==> src/rtl/pwm_capture_if.sv <==
// Result bus of the PWM capture block: one-cycle valid strobe plus the
// measured high time, period and timeout flag that it qualifies.
interface pwm_capture_if #(
    parameter int CNT_BITWIDTH = 5
) ();
    logic                    dataVaild_STRB_o;
    logic [CNT_BITWIDTH-1:0] high_o;
    logic [CNT_BITWIDTH-1:0] period_o;
    logic                    timeout_o;

    // The capture block drives the results.
    modport master (
        output dataVaild_STRB_o,
        output high_o,
        output period_o,
        output timeout_o
    );

    // The consumer only observes them.
    modport slave (
        input dataVaild_STRB_o,
        input high_o,
        input period_o,
        input timeout_o
    );
endinterface

==> src/rtl/pwm_capture.sv <==
// PWM capture: synchronises an external PWM pin, measures high time and
// period in clk_en ticks, and publishes each completed rise-to-rise period
// (or a saturation timeout) with a one-cycle strobe.
module pwm_capture #(
    parameter int CNT_BITWIDTH = 5,
    parameter int SYNC_STAGES  = 2
) (
    input  logic          clk_i,
    input  logic          rst_i,
    input  logic          clk_en_i,
    input  logic          PWM_pin_i,
    pwm_capture_if.master res_o,
    output logic [1:0]    state_o
);
    typedef enum logic [1:0] {
        IDLE = 2'd0,
        HIGH = 2'd1,
        LOW  = 2'd2
    } state_t;

    localparam logic [CNT_BITWIDTH-1:0] CNT_MAX = '1;
    localparam logic [CNT_BITWIDTH-1:0] CNT_ONE = {{(CNT_BITWIDTH-1){1'b0}}, 1'b1};

    logic [SYNC_STAGES-1:0]  sync_q;
    logic [SYNC_STAGES-1:0]  sync_d;
    state_t                  state_q;
    logic                    s_prev_q;
    logic [CNT_BITWIDTH-1:0] per_q;
    logic [CNT_BITWIDTH-1:0] hi_q;
    logic                    strobe_q;
    logic [CNT_BITWIDTH-1:0] high_q;
    logic [CNT_BITWIDTH-1:0] period_q;
    logic                    timeout_q;

    // Synchroniser chain: stage 0 samples the pin, later stages shift.
    genvar gi;
    generate
        for (gi = 0; gi < SYNC_STAGES; gi++) begin : g_sync
            if (gi == 0) begin : g_first
                assign sync_d[gi] = PWM_pin_i;
            end else begin : g_next
                assign sync_d[gi] = sync_q[gi-1];
            end
        end
    endgenerate

    // Synchroniser advances every clock, independent of the tick enable.
    always_ff @(posedge clk_i) begin
        if (rst_i) begin
            sync_q <= '0;
        end else begin
            sync_q <= sync_d;
        end
    end

    logic                    s_d;
    logic                    rise_d;
    logic                    fall_d;
    logic                    per_max_d;
    logic                    timeout_d;
    logic [CNT_BITWIDTH-1:0] per_inc_d;
    logic [CNT_BITWIDTH-1:0] hi_inc_d;
    logic [CNT_BITWIDTH-1:0] to_high_d;

    assign s_d       = sync_q[SYNC_STAGES-1];
    assign rise_d    = s_d & ~s_prev_q;
    assign fall_d    = ~s_d & s_prev_q;
    assign per_max_d = (per_q == CNT_MAX);
    // Any edge on a saturated tick pre-empts the timeout (rise wins).
    assign timeout_d = per_max_d & ~rise_d & ~fall_d;
    assign per_inc_d = per_max_d ? CNT_MAX : per_q + CNT_ONE;
    assign hi_inc_d  = (hi_q == CNT_MAX) ? CNT_MAX : hi_q + CNT_ONE;
    // Stuck high reports full-scale high time; stuck low keeps what was seen.
    assign to_high_d = s_d ? CNT_MAX : hi_q;

    // Measurement FSM with registered results; only enabled ticks advance it.
    always_ff @(posedge clk_i) begin
        if (rst_i) begin
            state_q   <= IDLE;
            s_prev_q  <= 1'b0;
            per_q     <= '0;
            hi_q      <= '0;
            strobe_q  <= 1'b0;
            high_q    <= '0;
            period_q  <= '0;
            timeout_q <= 1'b0;
        end else begin
            strobe_q <= 1'b0;
            if (clk_en_i) begin
                s_prev_q <= s_d;
                if (timeout_d) begin
                    high_q    <= to_high_d;
                    period_q  <= CNT_MAX;
                    timeout_q <= 1'b1;
                    strobe_q  <= 1'b1;
                    state_q   <= IDLE;
                    per_q     <= '0;
                    hi_q      <= '0;
                end else begin
                    case (state_q)
                        IDLE: begin
                            if (rise_d) begin
                                state_q <= HIGH;
                                per_q   <= CNT_ONE;
                                hi_q    <= CNT_ONE;
                            end else if (fall_d) begin
                                // Level changed: restart the constant-level run.
                                per_q <= CNT_ONE;
                            end else begin
                                per_q <= per_inc_d;
                            end
                        end
                        HIGH: begin
                            if (fall_d) begin
                                state_q <= LOW;
                                per_q   <= per_inc_d;
                            end else begin
                                per_q <= per_inc_d;
                                hi_q  <= hi_inc_d;
                            end
                        end
                        LOW: begin
                            if (rise_d) begin
                                high_q    <= hi_q;
                                period_q  <= per_q;
                                timeout_q <= 1'b0;
                                strobe_q  <= 1'b1;
                                state_q   <= HIGH;
                                per_q     <= CNT_ONE;
                                hi_q      <= CNT_ONE;
                            end else begin
                                per_q <= per_inc_d;
                            end
                        end
                        default: begin
                            state_q <= IDLE;
                            per_q   <= '0;
                            hi_q    <= '0;
                        end
                    endcase
                end
            end
        end
    end

    assign res_o.dataVaild_STRB_o = strobe_q;
    assign res_o.high_o           = high_q;
    assign res_o.period_o         = period_q;
    assign res_o.timeout_o        = timeout_q;
    assign state_o                = state_q;
endmodule

==> src/flat_wrapper.sv <==
// flat-port wrapper written by rule: the top's interface ports become plain ports
module pwm_capture_flat 
#(
    parameter int CNT_BITWIDTH = 5,
    parameter int SYNC_STAGES  = 2
)
  (clk_i, rst_i, clk_en_i, PWM_pin_i, state_o, res_o_dataVaild_STRB_o, res_o_high_o, res_o_period_o, res_o_timeout_o);
  pwm_capture_if #(.CNT_BITWIDTH(CNT_BITWIDTH)) res_o_i ();
  input  logic clk_i;
  input  logic rst_i;
  input  logic clk_en_i;
  input  logic PWM_pin_i;
  output logic [1:0] state_o;
  output wire logic [$bits(res_o_i.dataVaild_STRB_o)-1:0] res_o_dataVaild_STRB_o;
  output wire logic [$bits(res_o_i.high_o)-1:0] res_o_high_o;
  output wire logic [$bits(res_o_i.period_o)-1:0] res_o_period_o;
  output wire logic [$bits(res_o_i.timeout_o)-1:0] res_o_timeout_o;
  assign res_o_dataVaild_STRB_o = res_o_i.dataVaild_STRB_o;
  assign res_o_high_o = res_o_i.high_o;
  assign res_o_period_o = res_o_i.period_o;
  assign res_o_timeout_o = res_o_i.timeout_o;
  pwm_capture #(.CNT_BITWIDTH(CNT_BITWIDTH), .SYNC_STAGES(SYNC_STAGES)) u_core (.clk_i(clk_i), .rst_i(rst_i), .clk_en_i(clk_en_i), .PWM_pin_i(PWM_pin_i), .res_o(res_o_i), .state_o(state_o));
endmodule
==> config.mk <==
export PLATFORM = ihp-sg13g2
export DESIGN_NAME = pwm_capture_flat
export DESIGN_NICKNAME = d
export VERILOG_FILES = /design/src/rtl/pwm_capture_if.sv /design/src/rtl/pwm_capture.sv /design/src/flat_wrapper.sv
export SDC_FILE = /design/constraint.sdc
export NUM_CORES = 1
export LEC_CHECK = 0
export ABC_CLOCK_PERIOD_IN_PS = 1000
export BUFFER_PORTS_ARGS = -buffer_cell sg13g2_buf_2
export CORE_UTILIZATION = 30
export CTS_CLUSTER_SIZE = 7
export DETAILED_ROUTE_END_ITERATION = 10
export PLACE_DENSITY = 0.53
export SETUP_SLACK_MARGIN = 0.5
export SLEW_MARGIN = 20
export SYNTH_ARGS = -nofsm -noshare
export SYNTH_HDL_FRONTEND = slang
export SYNTH_SLANG_ARGS = --single-unit
==> constraint.sdc <==
create_clock -name clk_i -period 1 [get_ports clk_i]
set_input_delay 0.05 -clock clk_i [delete_from_list [all_inputs] [get_ports clk_i]]
set_output_delay 0.05 -clock clk_i [all_outputs]
set_load 0.05 [all_outputs]
; ---- After elaboration in Yosys (flattened, before gate mapping)
; Index checks and enable logic that the tools add are counted.
[word_totals]
input_bits = 4
register_bits = 27
elab_cells = 63
output_inout_bits = 14
[op_classes]
bitwise = 9
eq_ne = 7
n_addsub = 2
n_mux = 28
reduce_logical = 8
[ops]
columns = cell, count
row1 = $mux 5, 16
row2 = $pmux 5 s3, 1
row3 = $add 5x1->5 const B, 2
row4 = $eq 5x5->1 const B, 2
row5 = $pmux 5 s2, 1
row6 = $reduce_and 3->1, 3
row7 = $mux 1, 6
row8 = $mux 2, 3
row9 = $ne 3x1->1 const B, 2
row10 = $not 1->1, 5
row11 = $and 1x1->1, 4
row12 = $pmux 2 s2, 1
row13 = $reduce_bool 2->1, 2
row14 = $reduce_or 2->1, 2
row15 = $ne 3x3->1 const B, 1
row16 = $eq 2x1->1 const B, 1
row17 = $eq 2x2->1 const B, 1
row18 = $logic_not 2->1, 1

; ---- Longest topological paths before layout
; Gate-level depths: netlist of run 1.
[logic_depth]
word_depth = 7
mapped_depth = 7
depth_no_buf = 5

; ---- Worst setup path before layout of run 1
; No wires, ideal clock.
[synth_path]
path_kind = reg2reg
startpoint = reg u_core.state_q[1], in the netlist u_core.state_o[1]
endpoint = reg u_core.high_q[0], in the netlist u_core.res_o.high_o[0]
arrival_time_ns = 1.005
t_required_ns = 0.871
setup_time_ns = 0.129
n_path_buf = 1
synth_period_minus_slack_ns = 1.134
setup_slack_ns = -0.134
stages_incl_launch_ff = 7
cell_sequence = dfrbpq_1 nor2b_1 nand2_1 a21oi_2 buf_2 nor2_1 nor3_1
[synth_via]
elab_chain_len = 3
[synth_rtl]
columns = item, line_no
row1 = start: declaration, pwm_capture.sv:26  ; state_t state_q;
row2 = start signal: assignment, pwm_capture.sv:79  ; state_q <= IDLE;
row3 = start signal: assignment, pwm_capture.sv:96  ; state_q <= IDLE;
row4 = start signal: assignment, pwm_capture.sv:103  ; state_q <= HIGH;
row5 = $eq 2x2->1, pwm_capture.sv:100  ; case (state_q)
row6 = $reduce_bool 2->1 (no source line), --
row7 = $reduce_and 3->1 (no source line), --
row8 = end signal: assignment, pwm_capture.sv:92  ; high_q <= to_high_d;
row9 = end signal: assignment, pwm_capture.sv:124  ; high_q <= hi_q;
row10 = end: declaration, pwm_capture.sv:31  ; logic [CNT_BITWIDTH-1:0] high_q;
; Every way passes these cells.
; A chain may end at the register's enable or synchronous reset.

; ---- Worst setup path in the final report of run 1
[layout_path]
startpoint = reg u_core.sync_q[1]
endpoint = reg u_core.per_q[2]
[layout_via]
elab_chain_len = 6
elab_cells_between_ends = 12
classes_between = mux: 5 / bitwise: 7
[layout_rtl]
columns = item, line_no
row1 = start: declaration, pwm_capture.sv:24  ; logic [SYNC_STAGES-1:0] sync_q;
row2 = start signal: assignment, pwm_capture.sv:52  ; sync_q <= sync_d;
row3 = $not 1->1, pwm_capture.sv:67  ; assign fall_d = ~s_d & s_prev_q;
row4 = $and 1x1->1, pwm_capture.sv:67
row5 = $mux 5, pwm_capture.sv:106  ; end else if (fall_d) begin
row6 = $mux 5, pwm_capture.sv:102  ; if (rise_d) begin
row7 = $pmux 5 s3, pwm_capture.sv:100
row8 = $mux 5 (*), pwm_capture.sv:91  ; if (timeout_d) begin
row9 = end signal: assignment, pwm_capture.sv:110  ; per_q <= per_inc_d;
row10 = end signal: assignment, pwm_capture.sv:116  ; per_q <= per_inc_d;
row11 = end signal: assignment, pwm_capture.sv:118  ; per_q <= per_inc_d;
row12 = end: declaration, pwm_capture.sv:28  ; logic [CNT_BITWIDTH-1:0] per_q;
; Mark *: on every way between the ends. The rest lies on a longest branch, timed or not.

==> results.cfg, run 1 <==
[run_status]
outcome = complete, but fails checks
violations = negative setup slack

[die]
die_h_um = 128
core_sq_um = 8360
ioPinCount = 18
start_util = 0.307
die-area_sq_um = 16300
die_w_um = 128
num_rows = 24
tapCellCount = 0

[global_route]
grt_max_degree = 9
grt_usage = 0.0464
grt_pass1_wl_mm = 8.60
grt_pass1_vias = 1521
overflow = 0
antenna_found_initial = 0

[clocking]
cts_buffers = 5
clkSinkCount = 27
cts_tree = built
h-tree-depth = 2
clk_latency_ns = 0.20
path_clk_slew_ns = 0.06
cts_buffer_depth = 2
clock_tree.root_cell = buf_4

[timing]
setup_violations = 23
drv_fanout = 0
relSlewSlack = 0.913
rsz0062_at_grt = true
fmax_mhz = 880
clock_skew_ns = 0.00767
hold_violations = 0
drv_slew = 0
period_needed_ns = 1.14
period_share = 1.14
fin_ws_ns = -0.136
worst_slew_pin_slew_ns = 0.219
tns_ns = -1.78

[power_and_ir_drop]
switching_share = 0.164
p_per_area_nw_per_um2 = 522
pwr-share-seq = 0.706
total_power_mw = 2.11
clockPowerShare = 0.216
p_sw_mw = 0.346
worst_ir_drop_vdd_uv = 3320
power_leakage_nw = 288
p_int_mw = 1.77
power_frac_comb = 0.078

[drt]
wirelength_mm = 5.34
viasPerCell = 5.23
dr.max_layer_used = Metal4
via_count = 1548
dr_wl_metal3_mm = 2.15
wl_per_cell_um = 18.1
wl_metal4_um = 228
wirelength_metal2_mm = 2.96
drc_errors = 0
firstDrtPassIters = 4
final_antenna_net_count = 0
drt-initial-drc-count = 78

[final_layout]
syn_to_final_growth_pct = 57.6
nets = 299
n_antenna_cell = 0
instances_no_fill = 296
design_area_sq_um = 4050
drive_gt1_frac = 0.280

[placed_design]
portBuffers = 17
dp.cells = 249
dp_worst_setup_slack_ns = -0.109
finalWeightedCongestion = 0.456
placed_area_sq_um = 3270
detailed_place_hpwl_mm = 3.58

[setup_path]
critPathLaunchType = flip-flop
cp.required_ns = 1.06
critical_path_class = reg2reg
path_max_fanout = 6
crit_arrival_ns = 1.19
cp-end-kind = flip-flop

[yosys]
syn_avg_cell_area_sq_um = 15.6
ys_ff_latch = 27
yosys_warnings = 1
synth_area_sq_um = 2570
ys_types = 25
syn_inst = 165
yosysSeqAreaShare = 0.515

[job]
drv_cap = 0

[worst_hold_path]
min_path_type = in2reg
## per-layer routing
layer	vias up	track usage
Metal1	826	-
Metal2	667	0.122
Metal3	55	0.0685
Metal4	0	0.00177
Metal5	-	0
## worst paths after layout
| check | start | cells after the start | slack, ns | endpoint |
|---|---|---|---|---|
| max | u_core.sync_q[1]$_SDFF_PP0_ | 7 | -0.14 | u_core.per_q[2]$_SDFFE_PP0P_ |
| min | rst_i | 2 | 0.03 | u_core.hi_q[4]$_SDFFE_PP0P_ |
| max reg2reg | u_core.sync_q[1]$_SDFF_PP0_ | 7 | -0.14 | u_core.per_q[2]$_SDFFE_PP0P_ |
| min reg2reg | u_core.sync_q[0]$_SDFF_PP0_ | 1 | 0.27 | u_core.sync_q[1]$_SDFF_PP0_ |
## power by group through the flow
stage,clock [mW],combinational (mW),sequential (mW)
final,0.457,0.165,1.49
after global routing,0.525,0.182,1.49
after CTS,0.484,0.152,1.49
after detailed placement,0,0.117,1.51
after global placement,0,0.118,1.51
after floorplan,0,0.0732,1.52
## logic make-up (layout without fill, tap and decap cells)
family / Yosys count / count (layout) / synth area share
buffers and inverters: 16 / 121 / 0.0473
AOI/OAI and AO/OA: 31 / 31 / 0.129
DFF: 27 / 27 / 0.515
other: 1 / 27 / 0.00282
xor gates and xnor gates: 1 / 1 / 0.00565
and+or+nand+nor: 89 / 89 / 0.300
## stage by stage
stage | utilization | hold WS (ns)
after floorplan | - | 0.140
after global placement | 0.392 | 0.205
after detailed placement | 0.392 | 0.208
after CTS | 0.475 | 0.0162
after global routing | 0.484 | 0.0259
final | 0.484 | 0.0276
## critical path: stages, from the launching register on
cell	delay, ns
dfrbpq_2	0.23
nand2b_1	0.10
buf_1	0.10
o21ai_1	0.08
a221oi_1	0.17
buf_2	0.14
o21ai_1	0.05
a221oi_1	0.13
## Yosys cell counts
cell type  count  area share
o21ai_1        5       0.018
buf_8          1      0.0092
a21oi_2        1      0.0056
tiehi          1      0.0028
nand3_1       13       0.046
nor3_1        11       0.039
nor2b_2        1      0.0049
and2_1         3       0.011
and3_2         1      0.0049
buf_1          5       0.014
nor4_1         2      0.0085
nand2_1       18       0.051
nor2_2         1      0.0042
xnor2_1        1      0.0056
nand2b_1       9       0.032
a21oi_1       16       0.056
dfrbpq_1      27        0.51
buf_2          2      0.0071
a22oi_1        1      0.0042
nand4_1        2      0.0085
nor2b_1        5       0.018
inv_1          8       0.017
nor2_1        19       0.054
nand3b_1       4       0.020
a221oi_1       8       0.045
## registers in the layout, indices dropped and copies added, names as in the netlist
| register | cells |
|---|---|
| u_core.res_o.dataVaild_STRB_o | 1 |
| u_core.res_o.period_o | 5 |
| u_core.hi_q | 5 |
| u_core.sync_q | 2 |
| u_core.res_o.high_o | 5 |
| u_core.s_prev_q | 1 |
| u_core.res_o.timeout_o | 1 |
| u_core.per_q | 5 |
| u_core.state_o | 2 |
## cell type report
type / instances / area (sq um)
clock inverter: 1 / 5.44
timing repair buffer: 105 / 1130
clock buffer: 7 / 87.1
tie: 27 / 196
multi-input combinational: 121 / 1230
inverter: 8 / 43.5
sequential: 27 / 1350
fill: 535 / 4310
## repair_timing
action | CTS | global route
endpoints found under the setup margin | 39 | 39
pin swaps | 10 | 5
endpoints found under the hold margin | 1 | 0
gates resized for setup | 60 | 6
hold buffers | 1 | 0
setup buffers | 31 | 7
## placed cells by master (no fill, tap or decap), types with 2 or more instances in the layout
cell type and instances:
buf_4 8, tiehi 27, nand3b_1 4, nand3_1 13
nor2_2 9, a21oi_1 13, inv_1 9, buf_8 17
nor2_1 11, nand2_1 13, a221oi_1 8, o21ai_1 5
nor3_2 5, nor3_1 6, nand2_2 5, nor2b_1 5
buf_2 14, nand2b_1 9, dfrbpq_2 17, nand4_1 2
and2_1 3, dfrbpq_1 10, a21oi_2 4, buf_1 71
Note: power is estimated with default switching activity, not from simulation.
==> inputs of run 2 (changes only) <==
Settings changed: CTS_BUF_LIST set to sg13g2_buf_2 sg13g2_buf_4 sg13g2_buf_8.
==> results.cfg, run 2 (synthesis results as in run 1) <==
[clocking]
cts_tree = built
path_clk_slew_ns = 0.06
clkSinkCount = 27
clock_tree.root_cell = buf_4
clk_latency_ns = 0.20
h-tree-depth = 2
cts_buffers = 5
cts_buffer_depth = 2

[die]
die-area_sq_um = 16300
start_util = 0.307
core_sq_um = 8360
die_w_um = 128
die_h_um = 128
num_rows = 24
tapCellCount = 0
ioPinCount = 18

[drt]
drc_errors = 0
viasPerCell = 5.13
drt-initial-drc-count = 75
final_antenna_net_count = 0
firstDrtPassIters = 4
wirelength_mm = 5.33
wl_per_cell_um = 18.0
via_count = 1523

[global_route]
grt_max_degree = 9
grt_pass1_vias = 1551
grt_pass1_wl_mm = 8.89
antenna_found_initial = 0
overflow = 0
grt_usage = 0.0481

[placed_design]
dp_worst_setup_slack_ns = -0.109
detailed_place_hpwl_mm = 3.58
placed_area_sq_um = 3270
finalWeightedCongestion = 0.456
portBuffers = 17

[setup_path]
reg2reg_slack_ns = -0.10
timing.rr.end = u_core.hi_q[4]$_SDFFE_PP0P_
critical_path_class = reg2reg
cp-end-kind = flip-flop
crit_arrival_ns = 1.17
path_max_fanout = 7
cp-startpoint = u_core.per_q[2]$_SDFFE_PP0P_
critPathLaunchType = flip-flop
cp.required_ns = 1.07
ff2ff_path_depth = 6
r2r_start = u_core.per_q[2]$_SDFFE_PP0P_

[job]
drv_cap = 0

[final_layout]
mostFrequentLayoutCells = buf_1 (66), tiehi (27), buf_2 (20)
syn_to_final_growth_pct = 59.5
final_common_cell = buf_1
drive_gt1_frac = 0.306
n_antenna_cell = 0
design_area_sq_um = 4100
nets = 300
nFillCells = 524

[timing]
drv_slew = 0
fmax_mhz = 907
rsz0062_at_grt = true
relSlewSlack = 0.912
drv_fanout = 0
period_share = 1.10
hold_violations = 0
worst_slew_pin_slew_ns = 0.222
holdWs_ns = 0.0200
period_needed_ns = 1.10
clock_skew_ns = 0.0100
fin_ws_ns = -0.103
setup_violations = 22

[run_status]
violations = negative setup slack
outcome = complete, but fails checks

[worst_hold_path]
worstHoldEndpoint = u_core.hi_q[4]$_SDFFE_PP0P_
min_from = rst_i
min_path_type = in2reg
hold_depth = 2

[power_and_ir_drop]
worst_ir_drop_vdd_uv = 6520
switching_share = 0.165
p_int_mw = 1.79
p_per_area_nw_per_um2 = 522
clockPowerShare = 0.224
pwr-share-seq = 0.697
power_frac_comb = 0.079
p_sw_mw = 0.354
power_leakage_nw = 289
total_power_mw = 2.14
## run 2: cell types whose count changed in the layout (fill, tap and decap cells not counted)
cell | previous run | this run
buf_2 | 14 | 20
buf_1 | 71 | 66
a21oi_1 | 13 | 12
a21oi_2 | 4 | 5
buf_16 | 1 | 2
buf_8 | 17 | 16
nor2_1 | 11 | 10
nor2_2 | 9 | 10
## run 2: how the worst max path moves through the flow
stage                                                end  slack, ns  cells past startpoint
after floorplan              u_core.hi_q[4]$_SDFFE_PP0P_      -0.10                      7
after global placement    u_core.state_o[1]$_SDFFE_PP0P_      -0.11                      5
after detailed placement     u_core.hi_q[4]$_SDFFE_PP0P_      -0.11                      6
after CTS                    u_core.hi_q[4]$_SDFFE_PP0P_      -0.08                      6
after global routing         u_core.hi_q[4]$_SDFFE_PP0P_      -0.21                      6
final                        u_core.hi_q[4]$_SDFFE_PP0P_      -0.10                      6
## run 2: timing repair
action,CTS,global route
setup buffers,35,4
pin swaps,11,7
endpoints found under the hold margin,1,0
hold buffers,1,0
setup endpoints to repair,39,39
resized for setup,60,13
## run 2: critical path: stages, from the launching register on
cell	delay (ns)
dfrbpq_2	0.20
and3_2	0.15
nand3_1	0.10
a221oi_1	0.15
buf_2	0.15
nand4_1	0.10
a221oi_1	0.13
## run 2: per-layer routing
metal / routed length, um / global-route usage / up-vias
Metal5: 0 / 0 / -
Metal4: 120 / 0.000294 / 0
Metal3: 2160 / 0.0680 / 31
Metal2: 3050 / 0.132 / 662
Metal1: - / - / 830
## run 2: final cells by class
| type | count | area (sq um) | share of cell area |
|---|---|---|---|
| multi-input combinational | 121 | 1240 | 0.302 |
| inverter | 8 | 43.5 | 0.0106 |
| clock inverter | 1 | 5.44 | 0.00133 |
| timing repair buffer | 106 | 1170 | 0.286 |
| clock buffer | 7 | 90.7 | 0.0221 |
| sequential | 27 | 1350 | 0.330 |
| tie | 27 | 196 | 0.0478 |
## run 2: power by group through the flow
| stage | registers (mW) | logic, mW | clock network [mW] |
|---|---|---|---|
| 4_1_cts | 1.49 | 0.154 | 0.502 |
| 5_1_grt | 1.49 | 0.187 | 0.540 |
| 6_report | 1.49 | 0.170 | 0.479 |
| 3_3_place_gp | 1.51 | 0.118 | 0 |
| 3_5_place_dp | 1.51 | 0.117 | 0 |
| 2_1_floorplan | 1.52 | 0.0732 | 0 |
## run 2: through the flow
stage	TNS [ns]	std cells	utilization
final	-1.62	297	0.490
after global routing	-3.73	297	0.490
after CTS	-0.964	293	0.479
after detailed placement	-1.28	249	0.392
after global placement	-1.01	249	0.392
after floorplan	-0.335	191	-
==> inputs of run 3 (changes only) <==
Settings changed: CORE_UTILIZATION 30 to 50, PLACE_DENSITY 0.53 to 0.79, REMOVE_ABC_BUFFERS set to 1.
==> results.cfg, run 3 (synthesis results as in run 1) <==
[worst_hold_path]
hold_depth = 2
min_path_type = in2reg
min_from = rst_i
worstHoldEndpoint = u_core.sync_q[0]$_SDFF_PP0_

[timing]
setup_violations = 22
period_needed_ns = 1.23
worst_slew_pin_slew_ns = 0.179
tns_ns = -3.38
hold_violations = 0
drv_slew = 0
rsz0062_at_grt = true
clock_skew_ns = 0.00496
holdWs_ns = 0.0269
relSlewSlack = 0.928
drv_fanout = 0
fin_ws_ns = -0.230
fmax_mhz = 813
period_share = 1.23

[die]
core_sq_um = 4830
die_h_um = 107
start_util = 0.532
num_rows = 18
ioPinCount = 18
die_w_um = 107
die-area_sq_um = 11400
tapCellCount = 0

[global_route]
overflow = 0
grt_pass1_wl_mm = 9.18
grt_max_degree = 9
grt_pass1_vias = 1506
grt_usage = 0.0730
antenna_found_initial = 0

[setup_path]
path_max_fanout = 4
critical_path_class = reg2reg
timing.rr.end = u_core.per_q[2]$_SDFFE_PP0P_
reg2reg_slack_ns = -0.23
crit_arrival_ns = 1.28
r2r_start = u_core.per_q[0]$_SDFFE_PP0P_
cp-end-kind = flip-flop
critPathLaunchType = flip-flop
cp.required_ns = 1.05
ff2ff_path_depth = 9

[final_layout]
mostFrequentLayoutCells = buf_1 (46), tiehi (27), buf_2 (22)
nets = 283
finish.utilization = 0.812
n_antenna_cell = 0
syn_to_final_growth_pct = 52.7
design_area_sq_um = 3920
instances_no_fill = 278
drive_gt1_frac = 0.295
final_common_cell = buf_1

[clocking]
clock_tree.root_cell = buf_4
h-tree-depth = 2
path_clk_slew_ns = 0.05
clk_latency_ns = 0.19
cts_buffer_depth = 2
cts_buffers = 5
clkSinkCount = 27
cts_tree = built

[drt]
viasPerCell = 5.69
wl_per_cell_um = 20.8
drc_errors = 0
firstDrtPassIters = 4
via_count = 1583
wirelength_mm = 5.78
final_antenna_net_count = 0
drt-initial-drc-count = 167

[placed_design]
portBuffers = 17
dp.cells = 245
dp_worst_setup_slack_ns = -0.158
placed_area_sq_um = 3180
finalWeightedCongestion = 0.463
detailed_place_hpwl_mm = 3.64

[power_and_ir_drop]
p_sw_mw = 0.331
power_leakage_nw = 91.9
worst_ir_drop_vdd_uv = 6820
pwr-share-seq = 0.716
power_frac_comb = 0.086
total_power_mw = 2.08
clockPowerShare = 0.198
p_per_area_nw_per_um2 = 531
switching_share = 0.159
p_int_mw = 1.75

[run_status]
violations = negative setup slack
outcome = complete, but fails checks

[job]
drv_cap = 0
[run 3: power by group through the flow]
stage	Clock [mW]	Sequential, mW	Combinational, mW
after floorplan	0	1.52	0.0507
after global placement	0	1.50	0.116
after detailed placement	0	1.51	0.119
after CTS	0.426	1.49	0.151
after global routing	0.465	1.49	0.195
final	0.413	1.49	0.178
[run 3: final cells by class]
type                       instances  area [sq um]
clock buffer                       5          72.6
clock inverter                     1          5.44
fill                             186           911
inverter                           8          43.5
multi-input combinational        121          1200
sequential                        27          1350
tie                               27           196
timing repair buffer              89          1060
[run 3: how the worst max path moves through the flow]
stage / startpoint / endpoint / slack [ns] / cells after the start
floorplan: u_core.state_o[1]$_SDFFE_PP0P_ / u_core.hi_q[4]$_SDFFE_PP0P_ / -0.28 / 4
global placement: u_core.per_q[2]$_SDFFE_PP0P_ / u_core.state_o[1]$_SDFFE_PP0P_ / -0.15 / 6
detailed placement: u_core.per_q[1]$_SDFFE_PP0P_ / u_core.hi_q[1]$_SDFFE_PP0P_ / -0.16 / 7
CTS: u_core.per_q[0]$_SDFFE_PP0P_ / u_core.hi_q[1]$_SDFFE_PP0P_ / -0.15 / 7
global route: u_core.per_q[0]$_SDFFE_PP0P_ / u_core.per_q[2]$_SDFFE_PP0P_ / -0.32 / 9
finish: u_core.per_q[0]$_SDFFE_PP0P_ / u_core.per_q[2]$_SDFFE_PP0P_ / -0.23 / 9
[run 3: critical path: stages, from the launching register on]
cell      delay, ns
dfrbpq_1       0.20
buf_2          0.09
buf_1          0.07
nand3_1        0.07
buf_2          0.09
nor2_2         0.04
a221oi_1       0.18
buf_2          0.14
o21ai_1        0.06
a221oi_1       0.15
[run 3: repair_timing]
| item | in CTS | in global routing |
|---|---|---|
| setup endpoints to repair | 39 | 39 |
| pin swaps | 10 | 11 |
| setup buffers | 20 | 6 |
| hold buffers | 0 | 1 |
| gates resized for setup | 62 | 21 |
| hold endpoints to repair | 0 | 1 |
[run 3: metal layers]
metal   GRT usage  routed length, um
Metal5          0                  1
Metal4   0.000864                576
Metal3     0.0988               2130
Metal2      0.206               3060
